**src/rtl/alu_share_arbiter.sv**
```systemverilog
// Round-robin arbiter/sequencer sharing one add/subtract datapath among NUM_REQ requesters.
// One operation in flight at a time; the result returns on a valid/ready channel tagged by id.
module alu_share_arbiter #(
    parameter int NUM_REQ     = 4,
    parameter int WIDTH       = 8,
    parameter int ALU_LATENCY = 1
) (
    input  logic                       clk,
    input  logic                       reset,
    input  logic [NUM_REQ-1:0]         req_valid,
    output logic [NUM_REQ-1:0]         req_ready,
    input  logic [NUM_REQ-1:0]         req_op,
    input  logic [NUM_REQ*WIDTH-1:0]   req_a,
    input  logic [NUM_REQ*WIDTH-1:0]   req_b,
    output logic [WIDTH-1:0]           alu_a,
    output logic [WIDTH-1:0]           alu_b,
    output logic                       alu_sel,
    input  logic [WIDTH-1:0]           alu_result,
    output logic                       rsp_valid,
    input  logic                       rsp_ready,
    output logic [$clog2(NUM_REQ)-1:0] rsp_id,
    output logic [WIDTH-1:0]           rsp_data,
    output logic                       busy
);

    localparam int ID_W  = $clog2(NUM_REQ);
    localparam int CNT_W = (ALU_LATENCY > 0) ? $clog2(ALU_LATENCY + 1) : 1;

    typedef enum logic [1:0] {
        IDLE = 2'd0,
        EXEC = 2'd1,
        RESP = 2'd2
    } state_t;

    state_t            state;
    state_t            state_nxt;
    logic [ID_W-1:0]   last_grant;
    logic [ID_W-1:0]   grant;
    logic              grant_vld;
    logic [ID_W:0]     idx;
    logic [CNT_W-1:0]  cnt;
    logic              handshake;

    // Search starts one past the last winner; the extra idx bit absorbs the wrap before folding.
    always_comb begin
        grant     = '0;
        grant_vld = 1'b0;
        idx       = '0;
        for (int k = 1; k <= NUM_REQ; k++) begin
            idx = {1'b0, last_grant} + (ID_W + 1)'(k);
            if (idx >= (ID_W + 1)'(NUM_REQ)) begin
                idx = idx - (ID_W + 1)'(NUM_REQ);
            end
            if (!grant_vld && req_valid[idx[ID_W-1:0]]) begin
                grant_vld = 1'b1;
                grant     = idx[ID_W-1:0];
            end
        end
    end

    always_ff @(posedge clk or posedge reset) begin
        if (reset) begin
            state <= IDLE;
        end else begin
            state <= state_nxt;
        end
    end

    // req_ready is masked by reset so every output is quiet while reset is held.
    always_comb begin
        state_nxt = state;
        req_ready = '0;
        handshake = 1'b0;
        case (state)
            IDLE: begin
                if (grant_vld && !reset) begin
                    req_ready[grant] = 1'b1;
                    handshake        = 1'b1;
                    state_nxt        = EXEC;
                end
            end
            EXEC: begin
                if (cnt == '0) begin
                    state_nxt = RESP;
                end
            end
            RESP: begin
                if (rsp_ready) begin
                    state_nxt = IDLE;
                end
            end
            default: state_nxt = IDLE;
        endcase
    end

    assign rsp_valid = (state == RESP);
    assign busy      = (state != IDLE);

    // Operand registers double as the datapath drive and hold until the next handshake.
    always_ff @(posedge clk or posedge reset) begin
        if (reset) begin
            last_grant <= ID_W'(NUM_REQ - 1);
            cnt        <= '0;
            alu_a      <= '0;
            alu_b      <= '0;
            alu_sel    <= 1'b0;
            rsp_id     <= '0;
            rsp_data   <= '0;
        end else begin
            if (handshake) begin
                last_grant <= grant;
                rsp_id     <= grant;
                alu_a      <= req_a[grant*WIDTH +: WIDTH];
                alu_b      <= req_b[grant*WIDTH +: WIDTH];
                alu_sel    <= req_op[grant];
                cnt        <= CNT_W'(ALU_LATENCY);
            end
            if (state == EXEC) begin
                if (cnt != '0) begin
                    cnt <= cnt - CNT_W'(1);
                end else begin
                    rsp_data <= alu_result;
                end
            end
        end
    end

endmodule

```
**config.mk**
```make
export PLATFORM = asap7
export DESIGN_NAME = alu_share_arbiter
export DESIGN_NICKNAME = d
export VERILOG_FILES = /design/src/rtl/alu_share_arbiter.sv
export SDC_FILE = /design/constraint.sdc
export NUM_CORES = 1
export LEC_CHECK = 0
export ABC_AREA = 1
export BUFFER_PORTS_ARGS = -buffer_cell BUFx2_ASAP7_75t_R
export CAP_MARGIN = 10
export CORE_UTILIZATION = 54
export CORNER = TC
export DETAILED_ROUTE_END_ITERATION = 8
export PLACE_DENSITY = 0.95
export SYNTH_ARGS = -nofsm -noshare
export SYNTH_HDL_FRONTEND = slang
export SYNTH_SLANG_ARGS = --single-unit
```
**constraint.sdc**
```tcl
# times in ps, capacitances in fF
create_clock -name clk -period 780 [get_ports clk]
set_input_delay 117 -clock clk [delete_from_list [all_inputs] [get_ports clk]]
set_output_delay 117 -clock clk [all_outputs]
set_load 2 [all_outputs]
```
==> flow_metrics.py, run 1 <==
metrics = {
    "outcome": {
        "status": "complete, no violations",
    },
    "flow_run": {
        "cap_violations": 0,
    },
    "timing": {
        "relSlewSlack_pct": 43.6,
        "fin_setup_tns_ps": 0,
        "timing.fmax_mhz": 1510,
        "finalSetupViolCount": 0,
        "rsz0062_at_grt": "false",
        "finalCritPeriodShare_pct": 85.0,
        "maxSlewViolCount": 0,
        "period_needed_ps": 663,
        "hold_viol_final": 0,
        "worst_pin_slew_ps": 180,
        "clock_skew_ps": 5.09,
    },
    "clock_tree": {
        "cts.sinks": 32,
        "clk_latency_ps": 52,
        "cts_hold_buf": 0,
        "cts_setup_buffers": 0,
        "tritoncts": "built",
        "cts_buffers": 5,
        "cts-htree-levels": 2,
        "post_cts_resized": 0,
        "clkTransAtPathRegs_ps": 34,
        "clk_path_buf_depth": 2,
        "cts_root_buffer": "BUFx2",
    },
    "floorplan": {
        "dieArea_um2": 118,
        "die_y_um": 10.8,
        "start_util_pct": 55.5,
        "core_um2": 76.0,
        "pin_count": 116,
        "die_x_um": 10.8,
        "rows": 32,
    },
    "worst_setup_path": {
        "cpLargestDelayFamily": "simple AND/OR/NAND/NOR gates",
        "max_stage_delay_ps": 140,
        "required_ps": 663,
        "worstSetupPathType": "reg -> out",
        "cp-start-kind": "register",
        "cp_max_fo": 25,
        "arrival_ps": 546,
        "crit_buf_inv": 3,
        "crit_chain": "INVx3 -> NOR2x1 -> OAI22x1 -> NOR2x1 -> NAND2x1 -> NAND3x2 -> INVx3 -> AND2x2 -> BUFx2",
        "crit_path_end_kind": "output port",
        "crit_slowest_cell": "DFFASRHQNx1",
    },
    "placement": {
        "numPlacedInstances": 524,
        "dp_hpwl_um": 725,
        "port_buffers": 115,
        "placed_cell_area_um2": 51.6,
        "place.gp.congestion": 0.527,
    },
    "global_routing": {
        "grt.overflow.total": 0,
        "grt_pass1_vias": 3251,
        "grt_pass1_wl_mm": 1.49,
        "grt_max_degree": 35,
        "track_usage_pct": 9.49,
    },
    "layout": {
        "final_core_util_pct": 68.8,
        "fin_area_um2": 52.3,
        "finalNetCount": 550,
        "stdcell_count": 532,
        "synthToLayoutAreaGrowth_pct": 23.8,
        "n_antenna_cell": 0,
        "drive_above_1_share_pct": 30.8,
        "fillerInstances": 405,
    },
    "synthesis": {
        "yosys.area.top_type": "DFFASRHQNx1",
        "yosysUniqueCellTypes": 25,
        "synthArstFlopShare_pct": 100,
        "yosys.area.top_type_share_pct": 28.7,
        "synth_area_per_cell_um2": 0.128,
        "synth_ff_type": "DFFASRHQNx1",
        "synth_area_um2": 42.2,
        "synth-seq-cells": 32,
        "synth-warning-count": 1,
        "seq_area_frac_synth_pct": 28.7,
        "syn-instance-count": 331,
        "yosysMostFrequentCell": "NOR2x1",
        "synthTopCellsByCount": "58 x NOR2x1, 55 x AOI21x1, 42 x NAND2x1",
        "yosys-top-cells-area": "DFFASRHQNx1 29%, AOI21x1 15%, NOR2x1 12%",
    },
    "route": {
        "detail_route.vias_per_cell": 6.18,
        "wl_m4_um": 86,
        "wl_m2_um": 315,
        "initialDrtViolationCount": 121,
        "num_vias": 3289,
        "routed_wl_um": 892,
        "drcViolationCount": 0,
        "dr_wl_m3_um": 412,
        "firstDrtPassIters": 4,
        "wl_per_cell_um": 1.68,
        "ant_nets": 0,
    },
    "min_path": {
        "min_path_type": "reg -> reg",
    },
}
## placed cells by master, fill, tap and decap left out, drive strengths merged
master     count
AND2           9
AND3           5
AO21          14
AOI21         55
BUF          126
DFFASRHQN     32
INV           45
NAND2         43
NAND3         31
NOR2          59
NOR3           4
OAI21         10
OAI22          1
TIEHI         32
XNOR2          1
XOR2           1
## final timing paths
kind	start	end	slack (ps)	depth (start not counted)
max in group asynchronous	reset	last_grant[1]	620	3
hold reg to reg	cnt	cnt	61	1
min in group asynchronous	reset	rsp_id[1]	62	2
setup reg to reg	last_grant[0]	alu_a[1]	269	10
hold / removal	cnt	cnt	61	1
setup / recovery	last_grant[0]	req_ready[1]	117	9
## cell type report
class	count	area, µm²	share of cell area (%)
multi-input combinational	233	25.4	48.6
sequential	32	12.1	23.2
timing repair buffer	120	8.82	16.9
inverter	43	1.94	3.71
tap	64	1.87	3.57
tie	32	1.40	2.68
clock buffer	6	0.569	1.09
clock inverter	2	0.160	0.307
## per-layer routing
layer / vias to the layer above / global-route usage (%) / part of all wire, %
M5: 0 / 5.52 / 8.7
M3: 232 / 17.6 / 46
M4: 74 / 2.34 / 9.6
M6: 0 / 0 / 0
M2: 1697 / 21.3 / 35
M1: 1286 / - / -
M7: - / 0 / 0
## cells by family (layout without fill, tap and decap cells)
family          Yosys count  in the layout  synth area share, %
compound gates           80             80                 21.2
xor+xnor                  2              2                0.760
buf+inv                  65            171                 11.0
flops                    32             32                 28.7
other cells               1             32                0.104
simple gates            151            151                 38.2
## metrics by stage
step           hold WS (ps)  setup WS, ps
6_report               61.1           117
2_1_floorplan          59.4           344
3_5_place_dp           63.1           178
3_3_place_gp           62.1           195
4_1_cts                61.1           115
5_1_grt                58.6          90.5
## registers in the layout (all words and copies together) (netlist names)
signal / count
alu_a: 8
alu_b: 8
rsp_data: 8
last_grant: 2
rsp_id: 2
state: 2
alu_sel: 1
cnt: 1
Power of run 1 is not shown: default switching activity piles up to over one toggle a cycle in this logic, so the estimate is an artifact.
==> run 2: changes to the inputs <==
--- a/config.mk
+++ b/config.mk
@@ -5,13 +5,13 @@
 export SDC_FILE = /design/constraint.sdc
 export NUM_CORES = 1
 export LEC_CHECK = 0
-export ABC_AREA = 1
+export ABC_AREA = 0
 export BUFFER_PORTS_ARGS = -buffer_cell BUFx2_ASAP7_75t_R
 export CAP_MARGIN = 10
-export CORE_UTILIZATION = 54
+export CORE_UTILIZATION = 48
 export CORNER = TC
 export DETAILED_ROUTE_END_ITERATION = 8
-export PLACE_DENSITY = 0.95
+export PLACE_DENSITY = 0.92
 export SYNTH_ARGS = -nofsm -noshare
 export SYNTH_HDL_FRONTEND = slang
 export SYNTH_SLANG_ARGS = --single-unit
==> constraint.sdc (replaced) <==
# times in ps, capacitances in fF
create_clock -name clk -period 650 [get_ports clk]
set_input_delay 97.5 -clock clk [delete_from_list [all_inputs] [get_ports clk]]
set_output_delay 97.5 -clock clk [all_outputs]
set_load 2 [all_outputs]
==> flow_metrics.py, run 2 <==
metrics = {
    "outcome": {
        "status": "complete, no violations",
    },
    "worst_setup_path": {
        "cp-start-kind": "register",
        "required_ps": 553,
        "crit-reg2reg-launch": "last_grant[1]",
        "cp-endpoint": "req_ready[2]",
        "arrival_ps": 370,
        "reg2reg_slack_ps": 275,
        "cp_max_fo": 16,
        "startpoint": "last_grant[1]",
        "r2r_cells": 6,
        "timing.rr.end": "alu_b[7]",
        "crit_path_end_kind": "output port",
        "worstSetupPathType": "reg -> out",
    },
    "synthesis": {
        "syn-instance-count": 233,
        "yosysUniqueCellTypes": 24,
        "synth_area_per_cell_um2": 0.133,
        "seq_area_frac_synth_pct": 39.1,
        "synth-warning-count": 1,
        "yosys.area.top_type": "DFFASRHQNx1",
        "synth_ff_type": "DFFASRHQNx1",
        "synthTopCellsByCount": "35 x INVx1, 32 x DFFASRHQNx1, 28 x OA21x2",
        "synth-seq-cells": 32,
        "yosysMostFrequentCell": "INVx1",
        "synthArstFlopShare_pct": 100,
        "synth_area_um2": 31.0,
        "yosys.area.top_type_share_pct": 39.1,
        "yosys-top-cells-area": "DFFASRHQNx1 39%, OA21x2 9.2%, AO21x1 7.3%",
    },
    "route": {
        "ant_nets": 0,
        "routed_wl_um": 790,
        "firstDrtPassIters": 4,
        "drcViolationCount": 0,
        "detail_route.vias_per_cell": 6.56,
        "num_vias": 2820,
        "initialDrtViolationCount": 43,
        "wl_per_cell_um": 1.84,
    },
    "layout": {
        "finalNetCount": 454,
        "n_antenna_cell": 0,
        "synthToLayoutAreaGrowth_pct": 35.2,
        "final_core_util_pct": 67.1,
        "fin_area_um2": 42.0,
        "layout_common_cells": "120 x BUFx2, 35 x INVx1, 32 x DFFASRHQNx1, 32 x TIEHIx1, 28 x OA21x2",
        "largestRegisters": "alu_a (8), alu_b (8), rsp_data (8)",
        "fillerInstances": 359,
        "final_common_cell": "BUFx2",
        "drive_above_1_share_pct": 43.8,
    },
    "clock_tree": {
        "post_cts_resized": 0,
        "cts_buffers": 5,
        "cts-htree-levels": 2,
        "clk_latency_ps": 52,
        "cts_hold_buf": 0,
        "cts_setup_buffers": 0,
        "clk_path_buf_depth": 2,
        "clkTransAtPathRegs_ps": 34,
        "cts_root_buffer": "BUFx2",
        "cts.sinks": 32,
        "tritoncts": "built",
    },
    "placement": {
        "placed_cell_area_um2": 41.2,
        "place.gp.congestion": 0.547,
        "dp_hpwl_um": 640,
        "port_buffers": 115,
    },
    "power": {
        "power_frac_comb_pct": 56.4,
        "clock_power_share_pct": 10.4,
        "p_int_uw": 221,
        "powerDensity_mw_per_mm2": 8940,
        "p_seq_share_pct": 33.2,
        "totalPowerFinal_uw": 375,
        "peakVddDrop_uv": 2210,
        "p_leak_nw": 27.5,
        "p_sw_uw": 155,
        "switching_share_pct": 41.2,
    },
    "timing": {
        "period_needed_ps": 467,
        "timing.fmax_mhz": 2140,
        "hold_viol_final": 0,
        "finalSetupViolCount": 0,
        "relSlewSlack_pct": 59.6,
        "finalCritPeriodShare_pct": 71.9,
        "worst_pin_slew_ps": 129,
        "rsz0062_at_grt": "false",
        "fin_setup_tns_ps": 0,
        "maxSlewViolCount": 0,
        "clock_skew_ps": 4.73,
    },
    "global_routing": {
        "grt_max_degree": 33,
        "grt_pass1_wl_mm": 1.23,
        "grt.overflow.total": 0,
        "track_usage_pct": 9.63,
        "grt_pass1_vias": 2813,
    },
    "flow_run": {
        "cap_violations": 0,
    },
    "floorplan": {
        "rows": 29,
        "pin_count": 116,
        "dieArea_um2": 101,
        "die_x_um": 10.0,
        "core_um2": 62.6,
        "start_util_pct": 49.6,
        "die_y_um": 10.0,
    },
    "min_path": {
        "min_path_type": "reg -> reg",
    },
}
## run 2: changes by cell type in the layout (fill, tap and decap cells not counted), moves of 6 or more
cell	previous run	this run
NAND2x1	42	6
OA21x2	0	28
AO221x1	0	14
AOI21x1	55	5
AO22x1	0	15
NOR2x1	58	17
AO21x1	14	26
INVx1	41	35
NAND3x1	30	0
## run 2: final cells by class
class,count,area (µm²),share of cell area (%)
Tie cell,32,1.40,3.34
Clock inverter,1,0.0729,0.174
Timing Repair Buffer,117,8.56,20.4
Sequential cell,32,12.1,28.9
Tap cell,58,1.69,4.03
Inverter,35,1.53,3.65
Multi-Input combinational cell,148,15.9,37.8
Clock buffer,7,0.714,1.70
## run 2: worst min-delay path by stage
stage / start / end / slack (ps) / cells past startpoint
final: alu_a[5] / alu_a[5] / 56 / 1
after detailed placement: alu_a[5] / alu_a[5] / 58 / 1
after floorplan: alu_b[0] / alu_b[0] / 55 / 1
after CTS: alu_a[5] / alu_a[5] / 57 / 1
after global placement: alu_b[2] / alu_b[2] / 57 / 1
after global routing: alu_result[2] / rsp_data[2] / 59 / 2
## run 2: logic make-up (layout without fill, tap and decap cells)
logic type / after synthesis / count (layout) / synth area share [%]
flip-flops: 32 / 32 / 39.1
AND/OR/NAND/NOR: 45 / 45 / 13.0
other: 1 / 32 / 0.141
buffers and inverters: 52 / 160 / 9.68
AO/OA/AOI/OAI: 103 / 103 / 38.1
## run 2: routing by layer
| layer | vias to the layer above | wire length (µm) | GRT usage, % |
|---|---|---|---|
| M4 | 84 | 80 | 3.51 |
| M6 | 0 | 0 | 0 |
| M2 | 1452 | 248 | 18.3 |
| M3 | 218 | 368 | 19.0 |
| M1 | 1066 | - | - |
| M7 | - | 0 | 0 |
| M5 | 0 | 92 | 6.77 |
## run 2: worst max-delay path, cell delays in order (launching register included)
cell and delay (ps):
DFFASRHQNx1 93, INVx1 29, AO21x1 30, AO21x1 46, AND2x2 51, AND3x1 37, BUFx2 23
## run 2: stage by stage
step / hold WS [ps] / worst slack (ps) / cells
2_1_floorplan: 55.2 / 195 / 264
4_1_cts: 56.6 / 188 / 430
5_1_grt: 58.6 / 167 / 430
3_5_place_dp: 57.9 / 222 / 422
3_3_place_gp: 57.4 / 227 / 422
6_report: 56.5 / 183 / 430
## run 2: power groups by stage
stage,sequential [mW],combinational (mW),clock [mW]
floorplan,0.117,0.177,0
global placement,0.126,0.208,0
detailed placement,0.126,0.212,0
CTS,0.125,0.212,0.0390
global route,0.126,0.222,0.0409
finish,0.124,0.212,0.0391
Power figures use the tool's default switching activity.
==> run 3: changes to the inputs <==
--- a/config.mk
+++ b/config.mk
@@ -5,13 +5,13 @@
 export SDC_FILE = /design/constraint.sdc
 export NUM_CORES = 1
 export LEC_CHECK = 0
-export ABC_AREA = 0
+export ABC_AREA = 1
 export BUFFER_PORTS_ARGS = -buffer_cell BUFx2_ASAP7_75t_R
 export CAP_MARGIN = 10
-export CORE_UTILIZATION = 48
+export CORE_UTILIZATION = 47
 export CORNER = TC
 export DETAILED_ROUTE_END_ITERATION = 8
-export PLACE_DENSITY = 0.92
+export PLACE_DENSITY = 0.89
 export SYNTH_ARGS = -nofsm -noshare
 export SYNTH_HDL_FRONTEND = slang
 export SYNTH_SLANG_ARGS = --single-unit
==> constraint.sdc (replaced) <==
# times in ps, capacitances in fF
create_clock -name clk -period 420 [get_ports clk]
set_input_delay 63 -clock clk [delete_from_list [all_inputs] [get_ports clk]]
set_output_delay 63 -clock clk [all_outputs]
set_load 2 [all_outputs]
==> flow_metrics.py, run 3 (synthesis gave the netlist of run 1 again) <==
metrics = {
    "worst_setup_path": {
        "crit_path_end_kind": "output port",
        "cp_max_fo": 6,
        "worstSetupPathType": "reg -> out",
        "required_ps": 357,
        "arrival_ps": 359,
        "cp-start-kind": "register",
    },
    "global_routing": {
        "grt_pass1_wl_mm": 1.60,
        "grt.overflow.total": 0,
        "grt_pass1_vias": 3470,
        "track_usage_pct": 9.41,
        "grt_max_degree": 30,
    },
    "timing": {
        "clock_skew_ps": 4.68,
        "finalSetupViolCount": 1,
        "maxSlewViolCount": 0,
        "rsz0062_at_grt": "true",
        "relSlewSlack_pct": 55.0,
        "setup_ws_ps": -2.02,
        "finalCritPeriodShare_pct": 100,
        "hold_viol_final": 0,
        "timing.fmax_mhz": 2370,
        "period_needed_ps": 422,
        "worst_pin_slew_ps": 144,
    },
    "floorplan": {
        "dieArea_um2": 132,
        "start_util_pct": 48.7,
        "die_x_um": 11.5,
        "core_um2": 86.8,
        "rows": 34,
        "pin_count": 116,
        "die_y_um": 11.5,
    },
    "placement": {
        "dp_hpwl_um": 778,
        "post-place-ws_ps": 17.1,
        "place.gp.congestion": 0.548,
        "port_buffers": 115,
    },
    "clock_tree": {
        "cts-htree-levels": 2,
        "tritoncts": "built",
        "cts.sinks": 32,
        "clk_path_buf_depth": 2,
        "cts_buffers": 5,
        "clkTransAtPathRegs_ps": 34,
        "clk_latency_ps": 53,
        "cts_root_buffer": "BUFx2",
        "cts_hold_buf": 0,
    },
    "layout": {
        "synthToLayoutAreaGrowth_pct": 31.9,
        "fillerInstances": 490,
        "final_common_cell": "BUFx2",
        "layout_common_cells": "118 x BUFx2, 55 x NOR2x1, 55 x AOI21x1, 42 x NAND2x1, 40 x INVx1",
        "drive_above_1_share_pct": 35.4,
        "finalNetCount": 577,
        "final_core_util_pct": 64.2,
        "n_antenna_cell": 0,
        "largestRegisters": "alu_a (8), alu_b (8), rsp_data (8)",
    },
    "route": {
        "num_vias": 3512,
        "wl_per_cell_um": 1.80,
        "detail_route.vias_per_cell": 6.24,
        "firstDrtPassIters": 4,
        "routed_wl_mm": 1.01,
        "ant_nets": 0,
        "initialDrtViolationCount": 93,
        "drcViolationCount": 0,
    },
    "min_path": {
        "min_path_type": "in -> reg",
    },
    "flow_run": {
        "cap_violations": 0,
    },
    "outcome": {
        "violations": "setup timing",
        "status": "finished, violations left",
    },
}
-- run 3: cell count changes in the layout (fill, tap and decap cells not counted), moves of 7 or more --
cell,change
AOI21x1,+50
NAND2x1,+36
BUFx3,+23
AO21x1,-12
NOR2x1,+38
AO221x1,-14
BUFx6f,+7
NAND3x1,+30
AO22x1,-15
OA21x2,-28
-- run 3: critical path: stages (launching register included) --
cell         delay (ps)
DFFASRHQNx1          74
BUFx6f               29
BUFx6f               20
AND2x4               19
OAI21x1              23
AND2x4               27
OAI21x1              11
OAI21x1              23
BUFx10               29
NOR2x2               11
AND2x4               23
BUFx6f               16
-- run 3: timing repair --
| item | 4_1_cts | 5_1_grt |
|---|---|---|
| resized for setup | 15 | 6 |
| setup buffers | 14 | 6 |
| gates cloned | 2 | 0 |
| endpoints found under the hold margin | 0 | 0 |
| setup endpoints to repair | 4 | 4 |
| pin swaps | 7 | 10 |
-- run 3: metrics by stage --
stage	hold WS, ps	area (µm²)	setup TNS [ps]	cells
finish	24.5	55.7	-2.02	563
global route	19.0	55.7	-33.5	563
CTS	23.4	54.9	0	557
detailed placement	64.2	52.3	0	533
global placement	61.9	52.3	0	533
floorplan	59.4	43.6	0	362
-- run 3: layer usage --
| layer | GRT usage (%) | routed length [µm] |
|---|---|---|
| M2 | 19.5 | 331 |
| M3 | 18.7 | 491 |
| M4 | 2.49 | 96 |
| M5 | 5.50 | 94 |
| M6 | 0 | 0 |
| M7 | 0 | 0 |
-- run 3: worst paths after layout --
check                      slack (ps)           from  cells past startpoint            to
min                                24  alu_result[5]                      2   rsp_data[5]
max                                -2  last_grant[0]                     11  req_ready[1]
min in group asynchronous          29          reset                      2      alu_b[0]
min reg2reg                        62            cnt                      1           cnt
max reg2reg                        28  last_grant[0]                     14      alu_b[5]
max in group asynchronous         298          reset                      3      alu_a[3]
-- run 3: cell type report --
class | instances | area [µm²] | area share [%]
well taps | 68 | 1.98 | 3.56
repair buffers | 147 | 11.8 | 21.1
tie cells | 32 | 1.40 | 2.51
multi-input cells | 233 | 25.7 | 46.2
inverters | 43 | 1.97 | 3.53
flip-flops and latches | 32 | 12.1 | 21.8
clock inverters | 2 | 0.160 | 0.288
clock buffers | 6 | 0.569 | 1.02
Power of run 3 is left out for the same reason.
